This run uses the IHP SG13G2 PDK with a modified .lib file. The gates' delay, capacitance and power values were changed, so the results differ from those of the original IHP SG13G2. The other PDK files (.lef, .gds, wire RC) are unchanged.

File: config.mk
export PLATFORM = ihp-sg13g2
export DESIGN_NAME = sequencer_trigger_burst
export DESIGN_NICKNAME = d
export VERILOG_FILES = /design/src/rtl/sequencer_trigger_burst.sv
export SDC_FILE = /design/constraint.sdc
export NUM_CORES = 1
export LEC_CHECK = 0
export ABC_AREA = 1
export BUFFER_PORTS_ARGS = -buffer_cell sg13g2_buf_4
export CAP_MARGIN = 20
export CORE_MARGIN = 22
export CORE_UTILIZATION = 63
export CTS_CLUSTER_DIAMETER = 60
export DETAILED_ROUTE_END_ITERATION = 12
export LIB_FILES = /design/modified/sg13g2_stdcell_typ_1p20V_25C.lib
export PLACE_DENSITY = 0.88
export SLEW_MARGIN = 0
export SYNTH_ARGS = -nofsm -noshare
export SYNTH_HDL_FRONTEND = slang
export SYNTH_SLANG_ARGS = --single-unit
File: constraint.sdc
create_clock -name clk -period 5.84 [get_ports clk]
set_input_delay 1.168 -clock clk [delete_from_list [all_inputs] [get_ports clk]]
set_output_delay 1.168 -clock clk [all_outputs]
set_load 0.1 [all_outputs]
File: src/rtl/sequencer_trigger_burst.sv
`default_nettype none
// ============================================================================
//  Module   : sequencer_trigger_burst
//  Purpose  : Upstream stage of the pixel test-structure sequencer. On a
//             start command it issues a burst of run_sequencer triggers. Each
//             trigger is handshaked against the sequencer ready flag, and a
//             programmable gap separates consecutive triggers.
//  Options  : SEQ_TRIG_EXT_GATE_EN - adds the ext_gate input (LEMO IN1),
//             synchronised by two flops. When set, a trigger also needs the
//             gate to be high. When not defined, the gate is treated as
//             always open.
//  Revision : 1.0 - initial release
// ============================================================================
module sequencer_trigger_burst #(
    parameter int CNT_W       = 16,
    parameter int GAP_W       = 16,
    parameter int ACK_TIMEOUT = 1023
) (
    input  logic             clk,
    input  logic             reset,
    input  logic             start,
    input  logic             abort,
    input  logic [CNT_W-1:0] burst_count,
    input  logic [GAP_W-1:0] gap,
    input  logic             seq_ready,
`ifdef SEQ_TRIG_EXT_GATE_EN
    input  logic             ext_gate,
`endif
    output logic             run_sequencer,
    output logic             busy,
    output logic             done,
    output logic [CNT_W-1:0] sent,
    output logic             timeout_err
);

    // Acknowledge watchdog: counts FIRE cycles in which seq_ready is still high
    localparam int               ACK_W    = $clog2(ACK_TIMEOUT + 1);
    localparam logic [ACK_W-1:0] ACK_LAST = ACK_W'(ACK_TIMEOUT - 1);
    localparam logic [CNT_W-1:0] SENT_MAX = {CNT_W{1'b1}};

    typedef enum logic [2:0] {
        S_IDLE       = 3'd0,
        S_WAIT_READY = 3'd1,
        S_FIRE       = 3'd2,
        S_WAIT_DONE  = 3'd3,
        S_GAP        = 3'd4,
        S_DONE       = 3'd5
    } state_t;

    state_t           state_q, state_d;
    logic [CNT_W-1:0] count_q, count_d;        // latched burst length
    logic [GAP_W-1:0] gap_q, gap_d;            // latched inter-trigger gap
    logic [GAP_W-1:0] gap_cnt_q, gap_cnt_d;    // remaining GAP cycles
    logic [ACK_W-1:0] ack_cnt_q, ack_cnt_d;    // FIRE cycles without acknowledge
    logic             abort_pend_q, abort_pend_d;
    logic             run_q, run_d;
    logic             busy_q, busy_d;
    logic             done_q, done_d;
    logic [CNT_W-1:0] sent_q, sent_d;
    logic             terr_q, terr_d;

    logic [CNT_W-1:0] sent_inc;
    logic             gate_ok;

`ifdef SEQ_TRIG_EXT_GATE_EN
    logic [1:0] gate_sync_q;

    // Two-flop synchroniser that brings the LEMO gate into the clk domain
    always_ff @(posedge clk or posedge reset) begin
        if (reset) begin
            gate_sync_q <= 2'b00;
        end else begin
            gate_sync_q <= {gate_sync_q[0], ext_gate};
        end
    end

    assign gate_ok = gate_sync_q[1];
`else
    assign gate_ok = 1'b1;
`endif

    // Saturating increment. The counter never wraps back to zero.
    assign sent_inc = (sent_q == SENT_MAX) ? sent_q : sent_q + 1'b1;

    // Next-state logic, and next values for every registered output
    always_comb begin
        state_d      = state_q;
        count_d      = count_q;
        gap_d        = gap_q;
        gap_cnt_d    = gap_cnt_q;
        ack_cnt_d    = ack_cnt_q;
        abort_pend_d = abort_pend_q;
        sent_d       = sent_q;
        terr_d       = terr_q;
        done_d       = 1'b0;

        case (state_q)
            S_IDLE: begin
                // An abort in IDLE, or one that arrives together with start, is dropped
                abort_pend_d = 1'b0;
                if (start) begin
                    sent_d = '0;
                    terr_d = 1'b0;
                    if (burst_count != '0) begin
                        count_d = burst_count;
                        gap_d   = gap;
                        state_d = S_WAIT_READY;
                    end else begin
                        // An empty burst completes at once and issues no trigger
                        done_d = 1'b1;
                    end
                end
            end

            S_WAIT_READY: begin
                if (abort) begin
                    state_d = S_DONE;
                end else if (seq_ready && gate_ok) begin
                    ack_cnt_d = '0;
                    state_d   = S_FIRE;
                end
            end

            S_FIRE: begin
                // A sequencer run is never cut short, so the abort is kept for later
                if (abort) begin
                    abort_pend_d = 1'b1;
                end
                if (!seq_ready) begin
                    sent_d  = sent_inc;
                    state_d = S_WAIT_DONE;
                end else if (ack_cnt_q == ACK_LAST) begin
                    terr_d  = 1'b1;
                    state_d = S_DONE;
                end else begin
                    ack_cnt_d = ack_cnt_q + 1'b1;
                end
            end

            S_WAIT_DONE: begin
                if (abort) begin
                    abort_pend_d = 1'b1;
                end
                if (seq_ready) begin
                    if ((sent_q == count_q) || abort_pend_q || abort) begin
                        state_d = S_DONE;
                    end else if (gap_q == '0) begin
                        ack_cnt_d = '0;
                        state_d   = S_FIRE;
                    end else begin
                        gap_cnt_d = gap_q - 1'b1;
                        state_d   = S_GAP;
                    end
                end
            end

            S_GAP: begin
                if (abort) begin
                    state_d = S_DONE;
                end else if (gap_cnt_q == '0) begin
                    state_d = S_WAIT_READY;
                end else begin
                    gap_cnt_d = gap_cnt_q - 1'b1;
                end
            end

            S_DONE: begin
                abort_pend_d = 1'b0;
                state_d      = S_IDLE;
            end

            default: begin
                state_d = S_IDLE;
            end
        endcase

        // The outputs are decoded from the next state so that they are registered
        // and line up with the state register
        if (state_d == S_DONE) begin
            done_d = 1'b1;
        end
        run_d  = (state_d == S_FIRE);
        busy_d = (state_d != S_IDLE);
    end

    // State register, burst context and registered outputs
    always_ff @(posedge clk or posedge reset) begin
        if (reset) begin
            state_q      <= S_IDLE;
            count_q      <= '0;
            gap_q        <= '0;
            gap_cnt_q    <= '0;
            ack_cnt_q    <= '0;
            abort_pend_q <= 1'b0;
            run_q        <= 1'b0;
            busy_q       <= 1'b0;
            done_q       <= 1'b0;
            sent_q       <= '0;
            terr_q       <= 1'b0;
        end else begin
            state_q      <= state_d;
            count_q      <= count_d;
            gap_q        <= gap_d;
            gap_cnt_q    <= gap_cnt_d;
            ack_cnt_q    <= ack_cnt_d;
            abort_pend_q <= abort_pend_d;
            run_q        <= run_d;
            busy_q       <= busy_d;
            done_q       <= done_d;
            sent_q       <= sent_d;
            terr_q       <= terr_d;
        end
    end

    assign run_sequencer = run_q;
    assign busy          = busy_q;
    assign done          = done_q;
    assign sent          = sent_q;
    assign timeout_err   = terr_q;

endmodule
`default_nettype wire

File: ihp-sg13g2_excerpts/config.mk
# Some lines of ihp-sg13g2/config.mk
# The design's config.mk overrides what is set with ?=.
export DONT_USE_CELLS += \
sg13g2_lgcp_1 \
sg13g2_sighold \
sg13g2_slgcp_1 \
sg13g2_dfrbp_2
export IO_PLACER_V ?= Metal2
export IO_PLACER_H ?= Metal3
export MIN_ROUTING_LAYER    ?= Metal2
export MAX_ROUTING_LAYER    ?= Metal5
File: ihp-sg13g2_excerpts/tech.lef
# Some lines of ihp-sg13g2/lef/sg13g2_tech.lef
LAYER Metal1
  TYPE ROUTING ;
  DIRECTION HORIZONTAL ;
  PITCH 0.42 ;
  WIDTH 0.16 ;
END Metal1
LAYER Metal2
  TYPE ROUTING ;
  DIRECTION VERTICAL ;
  PITCH 0.48 ;
  WIDTH 0.20 ;
END Metal2
LAYER Metal3
  TYPE ROUTING ;
  DIRECTION HORIZONTAL ;
  PITCH 0.42 ;
  WIDTH 0.20 ;
END Metal3
LAYER Metal4
  TYPE ROUTING ;
  DIRECTION VERTICAL ;
  PITCH 0.48 ;
  WIDTH 0.20 ;
END Metal4
LAYER Metal5
  TYPE ROUTING ;
  DIRECTION HORIZONTAL ;
  PITCH 0.42 ;
  WIDTH 0.20 ;
END Metal5
# Some lines of ihp-sg13g2/lef/sg13g2_stdcell.lef
SITE CoreSite
  CLASS CORE ;
  SIZE 0.48 BY 3.78 ;
END CoreSite
File: ihp-sg13g2_excerpts/setRC.tcl
# Some lines of ihp-sg13g2/setRC.tcl
# kohm/um and pF/um, for estimates until the routed wires are extracted.
set_layer_rc -layer Metal2 -resistance 2.53519E-03 -capacitance 1.69121E-04
set_layer_rc -layer Metal3 -resistance 1.54329E-03 -capacitance 1.82832E-04
set_layer_rc -layer Metal4 -resistance 6.31424E-04 -capacitance 1.66454E-04
set_layer_rc -layer Metal5 -resistance 6.84051E-04 -capacitance 8.57431E-05
set_wire_rc -signal -resistance 2.07259E-03 -capacitance 1.73072E-04
set_wire_rc -clock -resistance 2.48603E-03 -capacitance 1.44812E-04
File: ihp-sg13g2_excerpts/modified/cells.lib
/* modified .lib (not the original values) */
/* An excerpt, not the whole library; the values are the modified ones that the flow read. Cells:
   for some kinds of gate, the type with the most instances after synthesis of the first run. It
   also covers part of the worst setup path after synthesis of the first run. Some of that path's
   arcs have their delay table, with only the index points near the path's slews and loads. The
   other tables are samples, cut to their first index points. Other cells, attributes and tables are
   omitted. */
/* /design/modified/sg13g2_stdcell_typ_1p20V_25C.lib (modified) */
library (sg13g2_stdcell_typ_1p20V_25C) {
  delay_model : table_lookup;
  capacitive_load_unit (1,pf);
  leakage_power_unit : "1pW";
  time_unit : "1ns";
  voltage_unit : "1V";
  nom_voltage : 1.2;
  power_lut_template (POWER_7x7ds1) {
    variable_1 : input_transition_time;
    variable_2 : total_output_net_capacitance;
  }
  lu_table_template (TIMING_DELAY_7x7ds1) {
    variable_1 : input_net_transition;
    variable_2 : total_output_net_capacitance;
  }
  power_lut_template (passive_POWER_7x1ds1) {
    variable_1 : input_transition_time;
  }
  cell (sg13g2_a21oi_1) {
    area : 9.072;
    cell_leakage_power : 136.228;
    pin (Y) {
      direction : "output";
      function : "!((A1*A2)+B1)";
      timing () {
        related_pin : "A1";
        timing_sense : negative_unate;
        timing_type : combinational;
        cell_rise (TIMING_DELAY_7x7ds1) {
          index_1 ("0.0186, 0.0966, 0.174");
          index_2 ("0.001, 0.0234");
          values ( \
            "0.0811546, 0.309156", \
            "0.125681, 0.36531", \
            "0.150054, 0.412522" \
          );
        }
      }
    }
    pin (A1) {
      direction : "input";
      capacitance : 0.00229058;
      rise_capacitance : 0.0022693;
      fall_capacitance : 0.00231186;
    }
    pin (A2) {
      direction : "input";
      capacitance : 0.00231761;
      rise_capacitance : 0.00235282;
      fall_capacitance : 0.0022824;
    }
    pin (B1) {
      direction : "input";
      capacitance : 0.0021875;
      rise_capacitance : 0.00224109;
      fall_capacitance : 0.00213392;
    }
  }
  cell (sg13g2_and2_1) {
    area : 9.072;
    cell_leakage_power : 132.106;
    pin (X) {
      direction : "output";
      function : "(A*B)";
      timing () {
        related_pin : "A";
        timing_sense : positive_unate;
        timing_type : combinational;
        cell_rise (TIMING_DELAY_7x7ds1) {
          index_1 ("0.0186, 0.0966");
          index_2 ("0.001, 0.0234");
          values ( \
            "0.0948054, 0.193167", \
            "0.140837, 0.24059" \
          );
        }
      }
    }
    pin (A) {
      direction : "input";
      capacitance : 0.00249171;
      rise_capacitance : 0.00249348;
      fall_capacitance : 0.00248993;
    }
    pin (B) {
      direction : "input";
      capacitance : 0.0024854;
      rise_capacitance : 0.00253771;
      fall_capacitance : 0.00243309;
    }
  }
  cell (sg13g2_buf_1) {
    area : 7.2576;
    cell_leakage_power : 136.793;
    pin (X) {
      direction : "output";
      function : "A";
    }
    pin (A) {
      direction : "input";
      capacitance : 0.00174281;
      rise_capacitance : 0.0017654;
      fall_capacitance : 0.00172022;
    }
  }
  cell (sg13g2_buf_8) {
    area : 23.5872;
    pin (X) {
      direction : "output";
      function : "A";
      timing () {
        related_pin : "A";
        timing_sense : positive_unate;
        timing_type : combinational;
        cell_rise (TIMING_DELAY_7x7ds1) {
          index_1 ("0.6408, 1.263");
          index_2 ("0.001, 0.1872");
          values ( \
            "0.322586, 0.465684", \
            "0.428519, 0.599648" \
          );
        }
      }
    }
    pin (A) {
      direction : "input";
      capacitance : 0.00659565;
      rise_capacitance : 0.00670581;
      fall_capacitance : 0.00648549;
    }
  }
  cell (sg13g2_dfrbpq_1) {
    area : 48.9888;
    cell_leakage_power : 571.778;
    pin (Q) {
      direction : "output";
      function : "IQ";
      timing () {
        related_pin : "CLK";
        timing_sense : non_unate;
        timing_type : rising_edge;
        cell_rise (TIMING_DELAY_7x7ds1) {
          index_1 ("0.0186, 0.0966, 0.174");
          index_2 ("0.039, 0.0648, 0.108");
          values ( \
            "0.484716, 0.616238, 0.835", \
            "0.554735, 0.685602, 0.904509", \
            "0.601468, 0.732315, 0.951153" \
          );
        }
      }
    }
    pin (CLK) {
      direction : "input";
      capacitance : 0.00279738;
      rise_capacitance : 0.00299904;
      fall_capacitance : 0.0025621;
      internal_power () {
        rise_power (passive_POWER_7x1ds1) {
          index_1 ("0.0186, 0.0966, 0.174");
          values ( \
            "0.0160179, 0.0154577, 0.015496" \
          );
        }
      }
    }
    pin (D) {
      direction : "input";
      capacitance : 0.00143382;
      rise_capacitance : 0.00142363;
      fall_capacitance : 0.00144402;
    }
    pin (RESET_B) {
      direction : "input";
      capacitance : 0.00513753;
      rise_capacitance : 0.00514756;
      fall_capacitance : 0.00512916;
    }
    ff (IQ,IQN) {
      clear : "RESET_B'";
      clocked_on : "CLK";
      next_state : "D";
    }
  }
  cell (sg13g2_inv_1) {
    area : 5.4432;
    cell_leakage_power : 80.0141;
    pin (Y) {
      direction : "output";
      function : "!(A)";
      timing () {
        related_pin : "A";
        timing_sense : negative_unate;
        timing_type : combinational;
        cell_rise (TIMING_DELAY_7x7ds1) {
          index_1 ("0.0186, 0.0966");
          index_2 ("0.001, 0.0234, 0.039");
          values ( \
            "0.0228268, 0.0942356, 0.142232", \
            "0.0442151, 0.141391, 0.1913" \
          );
        }
      }
    }
    pin (A) {
      direction : "input";
      capacitance : 0.0025807;
      rise_capacitance : 0.00262728;
      fall_capacitance : 0.00253414;
    }
  }
  cell (sg13g2_mux2_1) {
    area : 18.144;
    cell_leakage_power : 209.388;
    pin (X) {
      direction : "output";
      function : "(!S*A0)+(S*A1)";
      timing () {
        related_pin : "A0";
        timing_sense : positive_unate;
        timing_type : combinational;
        cell_rise (TIMING_DELAY_7x7ds1) {
          index_1 ("0.0186, 0.0966");
          index_2 ("0.001, 0.0234");
          values ( \
            "0.0979808, 0.185564", \
            "0.142025, 0.230021" \
          );
        }
      }
      internal_power () {
        related_pin : "S";
        rise_power (POWER_7x7ds1) {
          index_1 ("0.0186, 0.0966, 0.174");
          index_2 ("0.001, 0.0234, 0.039");
          values ( \
            "0.0103475, 0.0107814, 0.0108128", \
            "0.0102434, 0.0106553, 0.0107218", \
            "0.0102078, 0.010539, 0.0106092" \
          );
        }
      }
    }
    pin (A0) {
      direction : "input";
      capacitance : 0.00283616;
      rise_capacitance : 0.00287947;
      fall_capacitance : 0.00279284;
    }
    pin (A1) {
      direction : "input";
      capacitance : 0.0029423;
      rise_capacitance : 0.00298544;
      fall_capacitance : 0.00289917;
    }
    pin (S) {
      direction : "input";
      capacitance : 0.00515132;
      rise_capacitance : 0.00519852;
      fall_capacitance : 0.00510411;
    }
  }
  cell (sg13g2_nand2_1) {
    area : 7.2576;
    cell_leakage_power : 85.3079;
    pin (Y) {
      direction : "output";
      function : "!(A*B)";
      timing () {
        related_pin : "A";
        timing_sense : negative_unate;
        timing_type : combinational;
        cell_fall (TIMING_DELAY_7x7ds1) {
          index_1 ("0.0186, 0.0966");
          index_2 ("0.001, 0.0234, 0.039");
          values ( \
            "0.0379881, 0.156419, 0.236733", \
            "0.0666933, 0.208655, 0.290023" \
          );
        }
      }
    }
    pin (A) {
      direction : "input";
      capacitance : 0.00291479;
      rise_capacitance : 0.00295692;
      fall_capacitance : 0.00287266;
    }
    pin (B) {
      direction : "input";
      capacitance : 0.0030079;
      rise_capacitance : 0.00312699;
      fall_capacitance : 0.0028888;
    }
  }
  cell (sg13g2_nand2_2) {
    area : 10.8864;
    pin (Y) {
      direction : "output";
      function : "!(A*B)";
      timing () {
        related_pin : "A";
        timing_sense : negative_unate;
        timing_type : combinational;
        cell_fall (TIMING_DELAY_7x7ds1) {
          index_1 ("0.0186, 0.0966, 0.174");
          index_2 ("0.001, 0.0468, 0.078");
          values ( \
            "0.0349763, 0.161894, 0.245681", \
            "0.0613169, 0.214055, 0.298861", \
            "0.0761788, 0.259362, 0.34937" \
          );
        }
      }
    }
    pin (A) {
      direction : "input";
      capacitance : 0.00564754;
      rise_capacitance : 0.00574106;
      fall_capacitance : 0.00555402;
    }
    pin (B) {
      direction : "input";
      capacitance : 0.00577026;
      rise_capacitance : 0.00601183;
      fall_capacitance : 0.00552869;
    }
  }
  cell (sg13g2_nor2_1) {
    area : 7.2576;
    cell_leakage_power : 60.5342;
    pin (Y) {
      direction : "output";
      function : "!(A+B)";
      internal_power () {
        related_pin : "B";
        rise_power (POWER_7x7ds1) {
          index_1 ("0.0186, 0.0966");
          index_2 ("0.001, 0.0234");
          values ( \
            "0.00208262, 0.00247215", \
            "0.00200484, 0.002236" \
          );
        }
      }
    }
    pin (A) {
      direction : "input";
      capacitance : 0.00237173;
      rise_capacitance : 0.0023495;
      fall_capacitance : 0.00239396;
    }
    pin (B) {
      direction : "input";
      capacitance : 0.00227687;
      rise_capacitance : 0.00233436;
      fall_capacitance : 0.00221937;
    }
  }
  cell (sg13g2_nor2_2) {
    area : 10.8864;
    pin (Y) {
      direction : "output";
      function : "!(A+B)";
      timing () {
        related_pin : "B";
        timing_sense : negative_unate;
        timing_type : combinational;
        cell_rise (TIMING_DELAY_7x7ds1) {
          index_1 ("0.0186, 0.0966, 0.174, 0.3294");
          index_2 ("0.001, 0.0234");
          values ( \
            "0.0382049, 0.12216", \
            "0.0634494, 0.163888", \
            "0.0764396, 0.198784", \
            "0.0944547, 0.252146" \
          );
        }
      }
    }
    pin (A) {
      direction : "input";
      capacitance : 0.00452659;
      rise_capacitance : 0.00449093;
      fall_capacitance : 0.00456225;
    }
    pin (B) {
      direction : "input";
      capacitance : 0.00437137;
      rise_capacitance : 0.00448587;
      fall_capacitance : 0.00425686;
    }
  }
  cell (sg13g2_o21ai_1) {
    area : 9.072;
    cell_leakage_power : 91.1808;
    pin (Y) {
      direction : "output";
      function : "!((A1+A2)*B1)";
      timing () {
        related_pin : "A2";
        timing_sense : negative_unate;
        timing_type : combinational;
        cell_rise (TIMING_DELAY_7x7ds1) {
          index_1 ("0.0186, 0.0966");
          index_2 ("0.001, 0.0234");
          values ( \
            "0.0912347, 0.337528", \
            "0.13712, 0.393108" \
          );
        }
      }
    }
    pin (A1) {
      direction : "input";
      capacitance : 0.00293325;
      rise_capacitance : 0.00301384;
      fall_capacitance : 0.00285266;
    }
    pin (A2) {
      direction : "input";
      capacitance : 0.00290632;
      rise_capacitance : 0.00306896;
      fall_capacitance : 0.00274368;
    }
    pin (B1) {
      direction : "input";
      capacitance : 0.00279238;
      rise_capacitance : 0.00287067;
      fall_capacitance : 0.00271409;
    }
  }
  cell (sg13g2_xnor2_1) {
    area : 14.5152;
    cell_leakage_power : 216.191;
    pin (Y) {
      direction : "output";
      function : "!(A^B)";
      timing () {
        related_pin : "A";
        timing_sense : non_unate;
        timing_type : combinational;
        cell_rise (TIMING_DELAY_7x7ds1) {
          index_1 ("0.0186, 0.0966");
          index_2 ("0.001, 0.0234");
          values ( \
            "0.0990009, 0.339275", \
            "0.149127, 0.397821" \
          );
        }
      }
    }
    pin (A) {
      direction : "input";
      capacitance : 0.00528448;
      rise_capacitance : 0.00531568;
      fall_capacitance : 0.00525328;
    }
    pin (B) {
      direction : "input";
      capacitance : 0.00478301;
      rise_capacitance : 0.00480303;
      fall_capacitance : 0.00476299;
    }
  }
}
# results with the modified .lib
* Word level (Yosys, flattened, before mapping)
Index checks and enable logic that the tools add are counted.
Storage, ports and cells: flip-flop bits (word level) 82, bits of input ports 37
Operators by class: add/subtract/negate cells 4, equality and inequality tests 25, multiplexer cells 40, reductions and logical operators 19
Operators by type and width (count):
- 16-bit two-way mux | 8
- 10-bit two-way mux | 7
- 16-bit one-hot mux with 2 select lines | 2
- 3-bit two-way mux | 11
- 16-bit logical NOT | 2
- 16-bit by 1-bit subtractor with 16-bit output (second input constant) | 2
- 10-bit one-hot mux with 3 select lines | 1
- 2-bit inequality test (second input constant) | 14
- 16-bit by 1-bit adder with 16-bit output (second input constant) | 1
- 16-bit == test | 1
- 16-bit == test (second input constant) | 1
- 16-bit nonzero test | 1
- 3-bit one-hot mux with 5 select lines | 1
- 10-bit by 1-bit adder with 10-bit output (second input constant) | 1
- 10-bit == test (second input constant) | 1
- 3-bit by 2-bit == test with 1-bit output (second input constant) | 3
- 3-bit == test (second input constant) | 3
- 1-bit two-way mux | 8
- 4-bit AND reduction | 2
- 8-bit AND reduction | 1
- 6-bit AND reduction | 1
- 2-bit nonzero test | 3
- 3-bit nonzero test | 2
- 1-bit one-hot mux with 2 select lines | 2
- other kinds (7) | 9

* Longest topological paths before layout
Gate-level depths: netlist of the first run.
word-level depth 8, gate-level depth with buffers 21

* Least setup slack after synthesis of the first run
No wires, ideal clock.
kind register to register, start point register sent_q[0] (netlist: sent[0]), end point register sent_q[4] (netlist: sent[4]), library setup time 0.263 ns, data arrival time 3.253 ns, path slack 2.324 ns, cell stages (with the launch flop) 21, buffers on the path 2, path through dfrbpq_1 buf_8 nand2_2 nor2_2 nand2_2 nor2_2 nand2_2 nor2_2 nand2_2 nor2_2 nand2_2 nor2b_2 nand2_2 nor2_2 nand2_2 nor2b_2 nand2_1 nand2_2 nand2_2 buf_8 o21ai_1
On the way: longest elaborated chain between the ends 4, elaborated cells on any way between the ends 7, classes of those cells 1 x add/sub; 2 x eq/ne; 3 x mux; 1 x reduce/logical
Ends and longest elaborated chain:
- from (decl) | RTL line 59 | logic [CNT_W-1:0] sent_q, sent_d;
- from (signal assigned) | RTL line 210 | sent_q <= sent_d;
- 16-bit by 1-bit adder with 16-bit output | RTL line 83 | assign sent_inc = (sent_q == SENT_MAX) ? sent_q : sent_q + 1'b1;
- 16-bit two-way mux | RTL line 83
- 16-bit two-way mux | RTL line 129 | if (!seq_ready) begin
- 16-bit one-hot mux with 2 select lines | RTL line 97 | case (state_q)
Several ways; a longest one is shown, not always the timed one. The select of a mux whose other input is x is not followed. A chain may end at the register's enable or synchronous reset.

* Final worst setup path of the first run
start point register state_q[1], end point register gap_cnt_q[15]
On the way: longest elaborated chain between the ends 3, elaborated cells on any way between the ends 10, classes of those cells 7 x eq/ne; 1 x mux; 2 x reduce/logical
Ends and longest elaborated chain:
- from (decl) | RTL line 50 | state_t state_q, state_d;
- from (signal assigned) | RTL line 201 | state_q <= state_d;
- 3-bit == test or 3-bit by 2-bit == test with 1-bit output (tied branches) | RTL line 97
- 2-bit inequality test (no source line) or 2-bit nonzero test (tied branches)
- 6-bit AND reduction (no source line)
- to (signal assigned) | RTL line 204 | gap_cnt_q <= gap_cnt_d;
- to (decl) | RTL line 53 | logic [GAP_W-1:0] gap_cnt_q, gap_cnt_d;
Several ways; a longest one is shown, not always the timed one.

* Cells and area after synthesis of the first run, for the excerpt's cell types
Instances and area:
- dfrbpq_1 | count 82, total area 4017.1 µm²
- nor2_1 | count 65, total area 471.7 µm²
- inv_1 | count 65, total area 353.8 µm²
- nand2_1 | count 39, total area 283.0 µm²
- o21ai_1 | count 37, total area 335.7 µm²
- mux2_1 | count 31, total area 562.5 µm²
- a21oi_1 | count 27, total area 244.9 µm²
- xnor2_1 | count 16, total area 232.2 µm²
- buf_1 | count 12, total area 87.1 µm²
- nand2_2 | count 11, total area 119.8 µm²
- nor2_2 | count 10, total area 108.9 µm²
- buf_8 | count 4, total area 94.3 µm²
- and2_1 | count 3, total area 27.2 µm²
- other types (14) | count 112, total area 1157.6 µm²
- total | count 514, total area 8095.9 µm²

* Slew, load and delay along the worst setup path after synthesis of the first run
No wires, ideal clock.
Start of the path: kind register to register, clock arrival at the launching flip-flop 0.0000 ns
Arcs:
- dfrbpq_1 | timing arc CLK->Q, edges rise->rise, input slew 0.0000 ns, fanout 2, load 0.1067 pF, cell delay 0.8119 ns, arrival at the output 0.8119 ns
- buf_8 | timing arc A->X, edges rise->rise, input slew 0.7998 ns, fanout 5, load 0.0181 pF, cell delay 0.3635 ns, arrival at the output 1.1753 ns
- nand2_2 | timing arc A->Y, edges rise->fall, input slew 0.0859 ns, fanout 3, load 0.0088 pF, cell delay 0.0833 ns, arrival at the output 1.2586 ns
- nor2_2 | timing arc B->Y, edges fall->rise, input slew 0.1616 ns, fanout 2, load 0.0084 pF, cell delay 0.1135 ns, arrival at the output 1.3721 ns
- nand2_2 | timing arc A->Y, edges rise->fall, input slew 0.0937 ns, fanout 3, load 0.0101 pF, cell delay 0.0904 ns, arrival at the output 1.4624 ns
- nor2_2 | timing arc B->Y, edges fall->rise, input slew 0.1675 ns, fanout 2, load 0.0084 pF, cell delay 0.1150 ns, arrival at the output 1.5774 ns
- nand2_2 | timing arc A->Y, edges rise->fall, input slew 0.0950 ns, fanout 3, load 0.0101 pF, cell delay 0.0909 ns, arrival at the output 1.6683 ns
- nor2_2 | timing arc B->Y, edges fall->rise, input slew 0.1657 ns, fanout 2, load 0.0084 pF, cell delay 0.1145 ns, arrival at the output 1.7828 ns
- nand2_2 | timing arc A->Y, edges rise->fall, input slew 0.0946 ns, fanout 3, load 0.0101 pF, cell delay 0.0907 ns, arrival at the output 1.8736 ns
- nor2_2 | timing arc B->Y, edges fall->rise, input slew 0.1675 ns, fanout 2, load 0.0084 pF, cell delay 0.1150 ns, arrival at the output 1.9886 ns
- nand2_2 | timing arc A->Y, edges rise->fall, input slew 0.0950 ns, fanout 3, load 0.0098 pF, cell delay 0.0899 ns, arrival at the output 2.0785 ns
- nor2b_2 | timing arc A->Y, edges fall->rise, input slew 0.1662 ns, fanout 3, load 0.0118 pF, cell delay 0.1245 ns, arrival at the output 2.2030 ns
- nand2_2 | timing arc A->Y, edges rise->fall, input slew 0.1092 ns, fanout 3, load 0.0095 pF, cell delay 0.0930 ns, arrival at the output 2.2960 ns
- nor2_2 | timing arc B->Y, edges fall->rise, input slew 0.1680 ns, fanout 3, load 0.0114 pF, cell delay 0.1316 ns, arrival at the output 2.4277 ns
- nand2_2 | timing arc A->Y, edges rise->fall, input slew 0.1097 ns, fanout 3, load 0.0098 pF, cell delay 0.0941 ns, arrival at the output 2.5217 ns
- nor2b_2 | timing arc A->Y, edges fall->rise, input slew 0.1692 ns, fanout 3, load 0.0082 pF, cell delay 0.1087 ns, arrival at the output 2.6304 ns
- nand2_1 | timing arc A->Y, edges rise->fall, input slew 0.0934 ns, fanout 1, load 0.0056 pF, cell delay 0.0942 ns, arrival at the output 2.7246 ns
- nand2_2 | timing arc A->Y, edges fall->rise, input slew 0.1708 ns, fanout 2, load 0.0084 pF, cell delay 0.0830 ns, arrival at the output 2.8076 ns
- nand2_2 | timing arc A->Y, edges rise->fall, input slew 0.0681 ns, fanout 9, load 0.0296 pF, cell delay 0.1412 ns, arrival at the output 2.9488 ns
- buf_8 | timing arc A->X, edges fall->fall, input slew 0.1299 ns, fanout 10, load 0.0270 pF, cell delay 0.1913 ns, arrival at the output 3.1400 ns
- o21ai_1 | timing arc A2->Y, edges fall->rise, input slew 0.0473 ns, fanout 1, load 0.0014 pF, cell delay 0.1128 ns, arrival at the output 3.2529 ns
At the end point: data arrival time 3.2529 ns, required time 5.5767 ns, path slack 2.3238 ns

# results with the modified .lib
==> flow_summary_export.csv, run 1 <==
group,metric,value,unit
sta,slew_headroom,82.5,%
status,status,"complete, but fails checks",
route,via_per_inst,6.21,
run,maxCapViolCount,0,
synth,synth_top_area_cell,"dfrbpq_1",
sta,rsz0062_at_grt,"no",
sta,hold_viol_final,0,
power_and_ir_drop,p_sw,0.000572,W
clock_network,cts_tree,"done",
sta,setup_tns,0,ns
synth,netlist_area,8100,sq um
setup_path,max_stage_delay,0.45,ns
hold_path,worstHoldStart,"abort_pend_q",
setup_path,crit_path_end_kind,"flop",
power_and_ir_drop,p_leak,239,nW
synth,syn_avg_cell_area,15.8,sq um
clock_network,holdBufCountCts,0,
setup_path,crit_top_cell,"nor3_2",
synth,synth_flop_cell,"dfrbpq_1",
synth,synth_fp_nets,551,
floorplanning,placementRows,29,
power_and_ir_drop,seq_power_share,56.1,%
sta,period_needed,3.42,ns
synth,yosysMostFrequentCell,"dfrbpq_1",
route,route.vias.total,3818,
final_layout,nets,640,
power_and_ir_drop,switching_share,20.4,%
synth,synthCells,514,
sta,drv_slew,0,
floorplanning,start_util,65.2,%
setup_path,r2r-start,"state_q[1]",
sta,skew,0.00612,ns
power_and_ir_drop,pwr-share-comb,23.8,%
floorplanning,die-area,24800,sq um
route,wl_per_cell,25.4,microns
setup_path,r2r_cells,16,
synth,synth_cell_types,27,
hold_path,hold_class,"flop to flop",
route,drtAntennaViolNets,0,
placement,dp_hpwl,12100,microns
status,violations,"fanout limit",
setup_path,r2r-end,"gap_cnt_q[15]",
sta,max_freq,292,MHz
setup_path,critPathMaxFanout,8,
synth,ys_ff_latch,82,
final_layout,post-route-util,76.8,%
clock_network,clock_latency,0.52,ns
synth,yosys_warnings,1,
final_layout,n_antenna_cell,0,
global_route,grt_pass1_wl,24600,microns
floorplanning,coreArea,12400,sq um
clock_network,cts_root_buffer,"buf_4",
global_route,grt_antenna_before_repair,0,
clock_network,cts_setup_buffers,0,
setup_path,cp-start-kind,"flop",
placement,gp_congestion,0.524,
floorplanning,io_pins,57,
global_route,grt-ovfl-total,0,
synth,synthTopCellsByCount,"82 x dfrbpq_1, 65 x inv_1, 65 x nor2_1, 39 x nand2_1, 37 x o21ai_1",
hold_path,whs_endpoint,"abort_pend_q",
global_route,grt_max_degree,17,
final_layout,instances_no_fill,615,
global_route,grt_pass1_vias,3752,
sta,max_slew.worst_pin.slew,0.439,ns
clock_network,clock-sinks,82,
floorplanning,n_tap_cell,0,
setup_path,path_class,"flop to flop",
sta,period_share,58.6,%
placement,dp_cells,584,
setup_path,crit_slowest_cell,"dfrbpq_1",
clock_network,cts-resized-gates,0,
placement,io_buffers,56,
power_and_ir_drop,pwr-share-clk,20.2,%
synth,ys_seq_area_share,49.6,%
synth,synth_top_area_share,49.6,%
route,drc,0,
setup_path,worstPathArrival,3.73,ns
route,wl,15600,microns
route,first_pass_iters,5,
synth,synthTopCellsByArea,"dfrbpq_1 50%, mux2_1 6.9%, nor2_1 5.8%, inv_1 4.4%, o21ai_1 4.1%",
floorplanning,dieHeight,157,microns
clock_network,cts_buffer_depth,2,
global_route,track_usage,8.98,%
sta,setup_viol,0,
final_layout,drive_above_1_share,18.9,%
hold_path,holdPathStages,2,
clock_network,cts_buffers,17,
power_and_ir_drop,power.internal,0.00224,W
route,drtIter0Drc,242,
sta,drv_fanout,1,
setup_path,r2r_slack,2.42,ns
clock_network,htreeDepth,4,
power_and_ir_drop,power_density,295,nW/um^2
clock_network,path_clk_slew,0.06,ns
floorplanning,chipWidth,157,microns
power_and_ir_drop,ir_drop,4.08,mV
setup_path,path_cells,"nor2_2, nand2_2, buf_1, buf_1, inv_1, nor2_1, nor2_2, nor3_2, nand3_1, nor3_2, nand3_1, nor3_2, nand3_1, nor3_1, nor3_2, nor2b_2",
final_layout,syn_to_final_growth,17.8,%
sta,hold_slack,0.542,ns
setup_path,worst_ep_required_time,6.15,ns
-- per-layer routing --
layer	part of all wire, %	vias up	track usage [%]	wire [microns]
Metal1	-	1940	-	-
Metal2	56	1721	25.0	8740
Metal3	37	153	11.9	5850
Metal4	6.4	4	0.756	1010
Metal5	0.10	-	0	16
-- worst max-delay path: cells and delay by family, from the launching register on --
kind | cells | cell delay (ns)
AND/OR/NAND/NOR | 13 | 2.03
flip-flops | 1 | 0.45
buffers and inverters | 3 | 0.74
-- flip-flops by register name, summed over array words and instances (netlist names) --
register	count
abort_pend_q	1
ack_cnt_q	10
busy	1
count_q	16
done	1
gap_cnt_q	16
gap_q	16
run_sequencer	1
sent	16
state_q	3
timeout_err	1
-- stage by stage --
stage	setup slack, ns	total power [W]	area, sq um
floorplan	2.32	0.00211	8100
global placement	2.67	0.00221	8940
detailed placement	2.52	0.00224	8940
CTS	2.47	0.00281	9530
global route	2.09	0.00292	9530
finish	2.42	0.00281	9530
-- power groups by stage --
stage	registers (W)	logic (W)	clock network, W
2_1_floorplan	0.00160	0.000510	0
4_1_cts	0.00158	0.000664	0.000570
3_3_place_gp	0.00159	0.000625	0
6_report	0.00158	0.000668	0.000567
5_1_grt	0.00159	0.000728	0.000597
3_5_place_dp	0.00159	0.000650	0
-- cell type report --
| type | instances | area [sq um] |
|---|---|---|
| fillers | 481 | 2880 |
| flip-flops and latches | 82 | 4020 |
| inverters | 66 | 361 |
| clock buffers | 31 | 595 |
| repair buffers | 89 | 1050 |
| multi-input cells | 347 | 3510 |
-- cell usage in the layout (no fill, tap or decap), drive strengths merged --
| cell | n |
|---|---|
| a21o | 1 |
| a21oi | 27 |
| a221oi | 3 |
| and2 | 3 |
| buf | 120 |
| dfrbpq | 82 |
| inv | 66 |
| mux2 | 31 |
| nand2 | 50 |
| nand2b | 23 |
| nand3 | 23 |
| nand3b | 5 |
| nand4 | 9 |
| nor2 | 75 |
| nor2b | 11 |
| nor3 | 14 |
| nor4 | 15 |
| o21ai | 37 |
| xnor2 | 16 |
| xor2 | 4 |
-- logic make-up (layout without fill, tap and decap cells) --
group / after synthesis / in the layout / synth area share, %
flops: 82 / 82 / 49.6
buf+inv: 85 / 186 / 7.04
mux: 31 / 31 / 6.95
xor+xnor: 20 / 20 / 3.59
simple gates: 228 / 228 / 24.9
compound gates: 68 / 68 / 7.87
-- worst max-delay path by stage --
| stage | startpoint | end | slack, ns | depth (start not counted) |
|---|---|---|---|---|
| after detailed placement | state_q[1] | gap_cnt_q[14] | 2.52 | 17 |
| after floorplan | sent[0] | sent[4] | 2.32 | 20 |
| final | state_q[1] | gap_cnt_q[15] | 2.42 | 16 |
| after global routing | sent[0] | sent[13] | 2.09 | 22 |
| after CTS | sent[0] | sent[13] | 2.47 | 22 |
| after global placement | reset | ack_cnt_q[9] | 2.67 | 6 |
Note: power is estimated with default switching activity, not from simulation.
==> run 2, diff against run 1 <==
--- a/config.mk
+++ b/config.mk
@@ -9,11 +9,11 @@
 export BUFFER_PORTS_ARGS = -buffer_cell sg13g2_buf_4
 export CAP_MARGIN = 20
 export CORE_MARGIN = 22
-export CORE_UTILIZATION = 63
+export CORE_UTILIZATION = 58
 export CTS_CLUSTER_DIAMETER = 60
 export DETAILED_ROUTE_END_ITERATION = 12
 export LIB_FILES = /design/modified/sg13g2_stdcell_typ_1p20V_25C.lib
-export PLACE_DENSITY = 0.88
+export PLACE_DENSITY = 0.81
 export SLEW_MARGIN = 0
 export SYNTH_ARGS = -nofsm -noshare
 export SYNTH_HDL_FRONTEND = slang
==> constraint.sdc (replaced) <==
create_clock -name clk -period 3.2 [get_ports clk]
set_input_delay 0.64 -clock clk [delete_from_list [all_inputs] [get_ports clk]]
set_output_delay 0.64 -clock clk [all_outputs]
set_load 0.1 [all_outputs]
# results with the modified .lib
==> run 2 against run 1 <==
Largest power group unchanged. Maximum frequency is 15% higher. Routed wire length fell by 3.9%. First-iteration DRC count increased by 9.1%. Largest cell class unchanged. Worst hold slack got worse by 0.15 ns. Critical endpoint unchanged. The run still ends with fanout limit unresolved. Clock skew about the same.
==> flow_summary_export.csv, run 2 (synthesis gave the netlist of run 1 again) <==
group,metric,value,unit
clock_network,path_clk_slew,0.06,ns
hold_path,hold_class,"primary input to flop",
global_route,track_usage,7.99,%
route,first_pass_iters,5,
route,route.vias.total,3800,
route,drc,0,
sta,period_share,93.2,%
setup_path,cp-start-kind,"flop",
setup_path,worstPathArrival,3.30,ns
floorplanning,io_pins,57,
final_layout,fillers,633,
floorplanning,chipWidth,162,microns
setup_path,crit_family,"simple AND/OR/NAND/NOR gates",
global_route,grt_max_degree,17,
clock_network,clock_latency,0.52,ns
route,wl,15000,microns
floorplanning,start_util,58.7,%
sta,period_needed,2.98,ns
power_and_ir_drop,power_density,535,nW/um^2
setup_path,critPathMaxFanout,7,
hold_path,holdPathStages,2,
clock_network,cts_buffers,17,
clock_network,cts_root_buffer,"buf_4",
floorplanning,dieHeight,162,microns
hold_path,worstHoldStart,"gap[4]",
sta,max_slew.worst_pin.slew,0.366,ns
final_layout,nets,648,
placement,io_buffers,56,
placement,dp_cells,586,
placement,dp_slack,0.186,ns
sta,setup_slack,0.217,ns
route,wl_metal2,8430,microns
status,status,"complete, but fails checks",
clock_network,clock-sinks,82,
final_layout,mostFrequentLayoutCells,"82 x dfrbpq_1, 71 x buf_4, 65 x inv_1, 65 x nor2_1, 38 x nand2_1",
sta,hold_viol_final,0,
sta,drv_slew,0,
setup_path,worst_ep_required_time,3.52,ns
route,wl_metal4,926,microns
sta,hold_slack,0.389,ns
power_and_ir_drop,p_leak,296,nW
setup_path,crit_path_end_kind,"flop",
final_layout,regArea,4020,sq um
setup_path,crit_top_cell,"nor3_2",
route,wl_metal3,5640,microns
floorplanning,n_tap_cell,0,
final_layout,n_antenna_cell,0,
final_layout,instances_no_fill,623,
setup_path,path_cells,"nor2_2, nand2_2, buf_2, nor2_2, nor2_1, nor3_2, nand3_1, nor3_2, nand3_1, nor3_2, nand3_1, nor2_2, nor2_1, nor3_2, nor2b_2",
sta,drv_fanout,1,
clock_network,cts_buffer_depth,2,
setup_path,path_class,"flop to flop",
setup_path,r2r-end,"gap_cnt_q[15]",
setup_path,r2r_cells,15,
placement,dp_hpwl,12000,microns
setup_path,r2r-start,"state_q[1]",
floorplanning,coreArea,13800,sq um
sta,setup_viol,0,
setup_path,max_stage_delay,0.42,ns
final_layout,final_common_cell,"dfrbpq_1",
setup_path,critPathBufInv,1,
setup_path,critical_path.startpoint,"state_q[1]",
floorplanning,placementRows,31,
hold_path,whs_endpoint,"gap_q[4]",
global_route,grt-ovfl-total,0,
sta,max_freq,335,MHz
clock_network,cts_tree,"done",
global_route,grt_pass1_wl,23800,microns
setup_path,crit_slowest_cell,"dfrbpq_1",
placement,gp_congestion,0.494,
setup_path,r2r_slack,0.22,ns
route,drtIter0Drc,264,
global_route,grt_antenna_before_repair,0,
route,dr.max_layer_used,"Metal5",
final_layout,drive_above_1_share,19.7,%
sta,slew_headroom,85.4,%
final_layout,multi_input_area,3510,sq um
final_layout,syn_to_final_growth,18.7,%
global_route,grt_pass1_vias,3640,
clock_network,htreeDepth,4,
route,via_per_inst,6.10,
power_and_ir_drop,ir_drop,9.99,mV
route,wl_per_cell,24.1,microns
route,drtAntennaViolNets,0,
status,violations,"fanout limit",
sta,skew,0.00610,ns
floorplanning,die-area,26300,sq um
run,maxCapViolCount,0,
==> run 2: cell types whose count changed in the layout (fill, tap and decap cells not counted) <==
cell / delta
buf_2: +6
buf_1: +2
nand2_2: +1
nand2_1: -1
==> run 2: cell type report <==
| cell class | count | area share (%) |
|---|---|---|
| sequential | 82 | 41.8 |
| multi-input combinational | 347 | 36.6 |
| inverter | 66 | 3.76 |
| clock buffer | 31 | 6.19 |
| timing repair buffer | 97 | 11.7 |
==> run 2: worst max-delay path by stage <==
stage | depth (start not counted) | to | slack (ns)
finish | 15 | gap_cnt_q[15] | 0.22
global route | 16 | gap_cnt_q[15] | -0.02
CTS | 15 | gap_cnt_q[15] | 0.12
detailed placement | 15 | gap_cnt_q[15] | 0.19
global placement | 19 | sent[6] | 0.49
floorplan | 20 | sent[4] | -0.31
==> run 2: per-layer routing <==
layer	up-vias	GRT usage (%)
Metal5	-	0
Metal4	2	0.419
Metal3	160	10.8
Metal2	1679	22.2
Metal1	1959	-
==> run 2: metrics by stage <==
step           setup TNS [ns]  utilization [%]  total power (W)  cell area, sq um
2_1_floorplan           -4.10                -          0.00385              8100
3_3_place_gp                0             65.1          0.00406              8960
3_5_place_dp                0             65.1          0.00411              8960
4_1_cts                     0             69.4          0.00513              9560
5_1_grt               -0.0182             69.7          0.00534              9610
6_report                    0             69.7          0.00514              9610
==> run 2: power by group <==
| group | total, W | internal [W] | switching, W |
|---|---|---|---|
| Combinational | 0.00123 | 0.000624 | 0.000607 |
| Sequential | 0.00287 | 0.00270 | 0.000171 |
| Clock | 0.00103 | 0.000775 | 0.000256 |
==> run 2: what timing repair did <==
item	in CTS	in global routing
gates resized for setup	0	2
endpoints found under the setup margin	0	6
setup buffers	0	6
hold buffers	0	0
==> run 3, diff against run 2 <==
--- a/config.mk
+++ b/config.mk
@@ -6,7 +6,7 @@
 export NUM_CORES = 1
 export LEC_CHECK = 0
 export ABC_AREA = 1
-export BUFFER_PORTS_ARGS = -buffer_cell sg13g2_buf_4
+export BUFFER_PORTS_ARGS = -buffer_cell sg13g2_buf_2
 export CAP_MARGIN = 20
 export CORE_MARGIN = 22
 export CORE_UTILIZATION = 58
# results with the modified .lib
==> run 3 against run 2 <==
Final area down 3.3%. Utilization decreased by 2.3 points. Setup slack gained 0.055 ns. The flow still finishes with violations (fanout limit). Via count down 0.47%. Sequential power about the same. First-iteration DRC count up 5.7%. Die area unchanged. Maximum frequency grew 1.9%. Count of clock-buffer cells in the layout unchanged.
==> flow_summary_export.csv, run 3 (synthesis gave the netlist of run 1 again) <==
group,metric,value,unit
placement,dp_hpwl,11700,microns
setup_path,r2r-end,"gap_cnt_q[15]",
clock_network,path_clk_slew,0.06,ns
sta,max_slew.worst_pin.slew,0.370,ns
global_route,grt_max_degree,17,
final_layout,fillers,629,
route,route.vias.total,3782,
status,status,"complete, but fails checks",
floorplanning,die-area,26300,sq um
sta,rsz0062_at_grt,"no",
sta,hold_viol_final,0,
setup_path,worst_ep_required_time,3.51,ns
setup_path,r2r-start,"state_q[1]",
power_and_ir_drop,ir_drop,6.90,mV
route,wl,14900,microns
placement,gp_congestion,0.497,
placement,io_buffers,56,
sta,period_needed,2.93,ns
setup_path,r2r_cells,14,
floorplanning,chipWidth,162,microns
setup_path,crit_path_end_kind,"flop",
route,first_pass_iters,4,
floorplanning,placementRows,31,
route,drtAntennaViolNets,0,
clock_network,cts_buffer_depth,2,
route,via_per_inst,6.09,
global_route,grt-ovfl-total,0,
clock_network,cts_root_buffer,"buf_4",
final_layout,stdcell_area,9290,sq um
sta,skew,0.00723,ns
sta,slew_headroom,85.2,%
final_layout,nets,646,
final_layout,final_common_cell,"dfrbpq_1",
clock_network,cts_buffers,17,
sta,max_freq,342,MHz
final_layout,regArea,4020,sq um
floorplanning,dieHeight,162,microns
setup_path,worstPathArrival,3.24,ns
setup_path,r2r_slack,0.27,ns
sta,setup_viol,0,
sta,drv_fanout,1,
final_layout,syn_to_final_growth,14.7,%
global_route,grt_pass1_vias,3698,
final_layout,drive_above_1_share,19.5,%
global_route,track_usage,7.91,%
setup_path,path_class,"flop to flop",
global_route,grt_antenna_before_repair,0,
floorplanning,start_util,58.7,%
sta,setup_tns,0,ns
placement,dpl-instance-area,8660,sq um
setup_path,critPathMaxFanout,7,
floorplanning,n_tap_cell,0,
sta,drv_slew,0,
clock_network,clock_latency,0.51,ns
clock_network,htreeDepth,4,
clock_network,holdBufCountCts,0,
final_layout,mostFrequentLayoutCells,"80 x dfrbpq_1, 65 x inv_1, 65 x nor2_1",
final_layout,post-route-util,67.4,%
route,drc,0,
route,wl_per_cell,24.0,microns
sta,period_share,91.5,%
hold_path,holdPathStages,3,
hold_path,whs_endpoint,"gap_q[0]",
global_route,grt_pass1_wl,23800,microns
hold_path,hold_class,"primary input to flop",
status,violations,"fanout limit",
run,maxCapViolCount,0,
floorplanning,coreArea,13800,sq um
clock_network,cts_tree,"done",
power_and_ir_drop,p_leak,305,nW
setup_path,cp-start-kind,"flop",
final_layout,multi_input_area,3510,sq um
clock_network,clock-sinks,82,
floorplanning,io_pins,57,
final_layout,n_antenna_cell,0,
power_and_ir_drop,power_density,548,nW/um^2
hold_path,worstHoldStart,"gap[0]",
route,drtIter0Drc,279,
-- run 3: cell count changes in the layout (fill, tap and decap cells not counted), sizes merged --
cell,change
buf,-2
-- run 3: how the worst max path moves through the flow --
stage,from,endpoint
2_1_floorplan,sent[0],sent[4]
3_3_place_gp,sent[0],sent[3]
3_5_place_dp,sent[0],sent[2]
4_1_cts,state_q[1],gap_cnt_q[15]
5_1_grt,state_q[1],gap_cnt_q[15]
6_report,state_q[1],gap_cnt_q[15]
-- run 3: final cells by class --
type,instances,share of cell area [%]
clock buffer,31,6.41
inverter,66,3.89
multi-input combinational,347,37.8
sequential,82,43.3
timing repair buffer,95,8.61
-- run 3: routing by layer --
metal | wire length [microns] | up-vias | track usage, %
Metal1 | - | 1952 | -
Metal2 | 8280 | 1699 | 21.8
Metal3 | 5750 | 131 | 11.2
Metal4 | 843 | 0 | 0
Metal5 | 0 | - | 0
-- run 3: timing repair --
action                     4_1_cts  5_1_grt
gates resized for setup          0        5
setup endpoints to repair        0       14
setup buffers                    0        3
hold endpoints to repair         0        0
-- run 3: power by group --
part / switching [W] / total [W] / internal, W
Clock: 0.000256 / 0.00103 / 0.000774
Sequential: 0.000167 / 0.00287 / 0.00271
Combinational: 0.000596 / 0.00119 / 0.000591
Total: 0.00102 / 0.00509 / 0.00407
-- run 3: critical path: stages, from the launching register on --
cell      delay, ns
dfrbpq_1       0.40
nor2_2         0.18
nand2_2        0.13
buf_2          0.23
buf_1          0.20
o21ai_1        0.29
inv_1          0.09
nor3_2         0.20
nand3_1        0.21
nor3_2         0.20
nand3_1        0.25
nor2_2         0.14
nor2_1         0.07
nor3_2         0.09
nor2b_2        0.05
-- run 3: metrics by stage --
stage	hold slack [ns]	setup WS, ns	power, W	std cells
floorplan	0.479	-0.305	0.00385	514
global placement	0.512	0.383	0.00402	587
global route	0.350	0.0143	0.00530	621
CTS	0.383	0.127	0.00509	618
finish	0.403	0.272	0.00509	621
detailed placement	0.533	0.209	0.00407	587
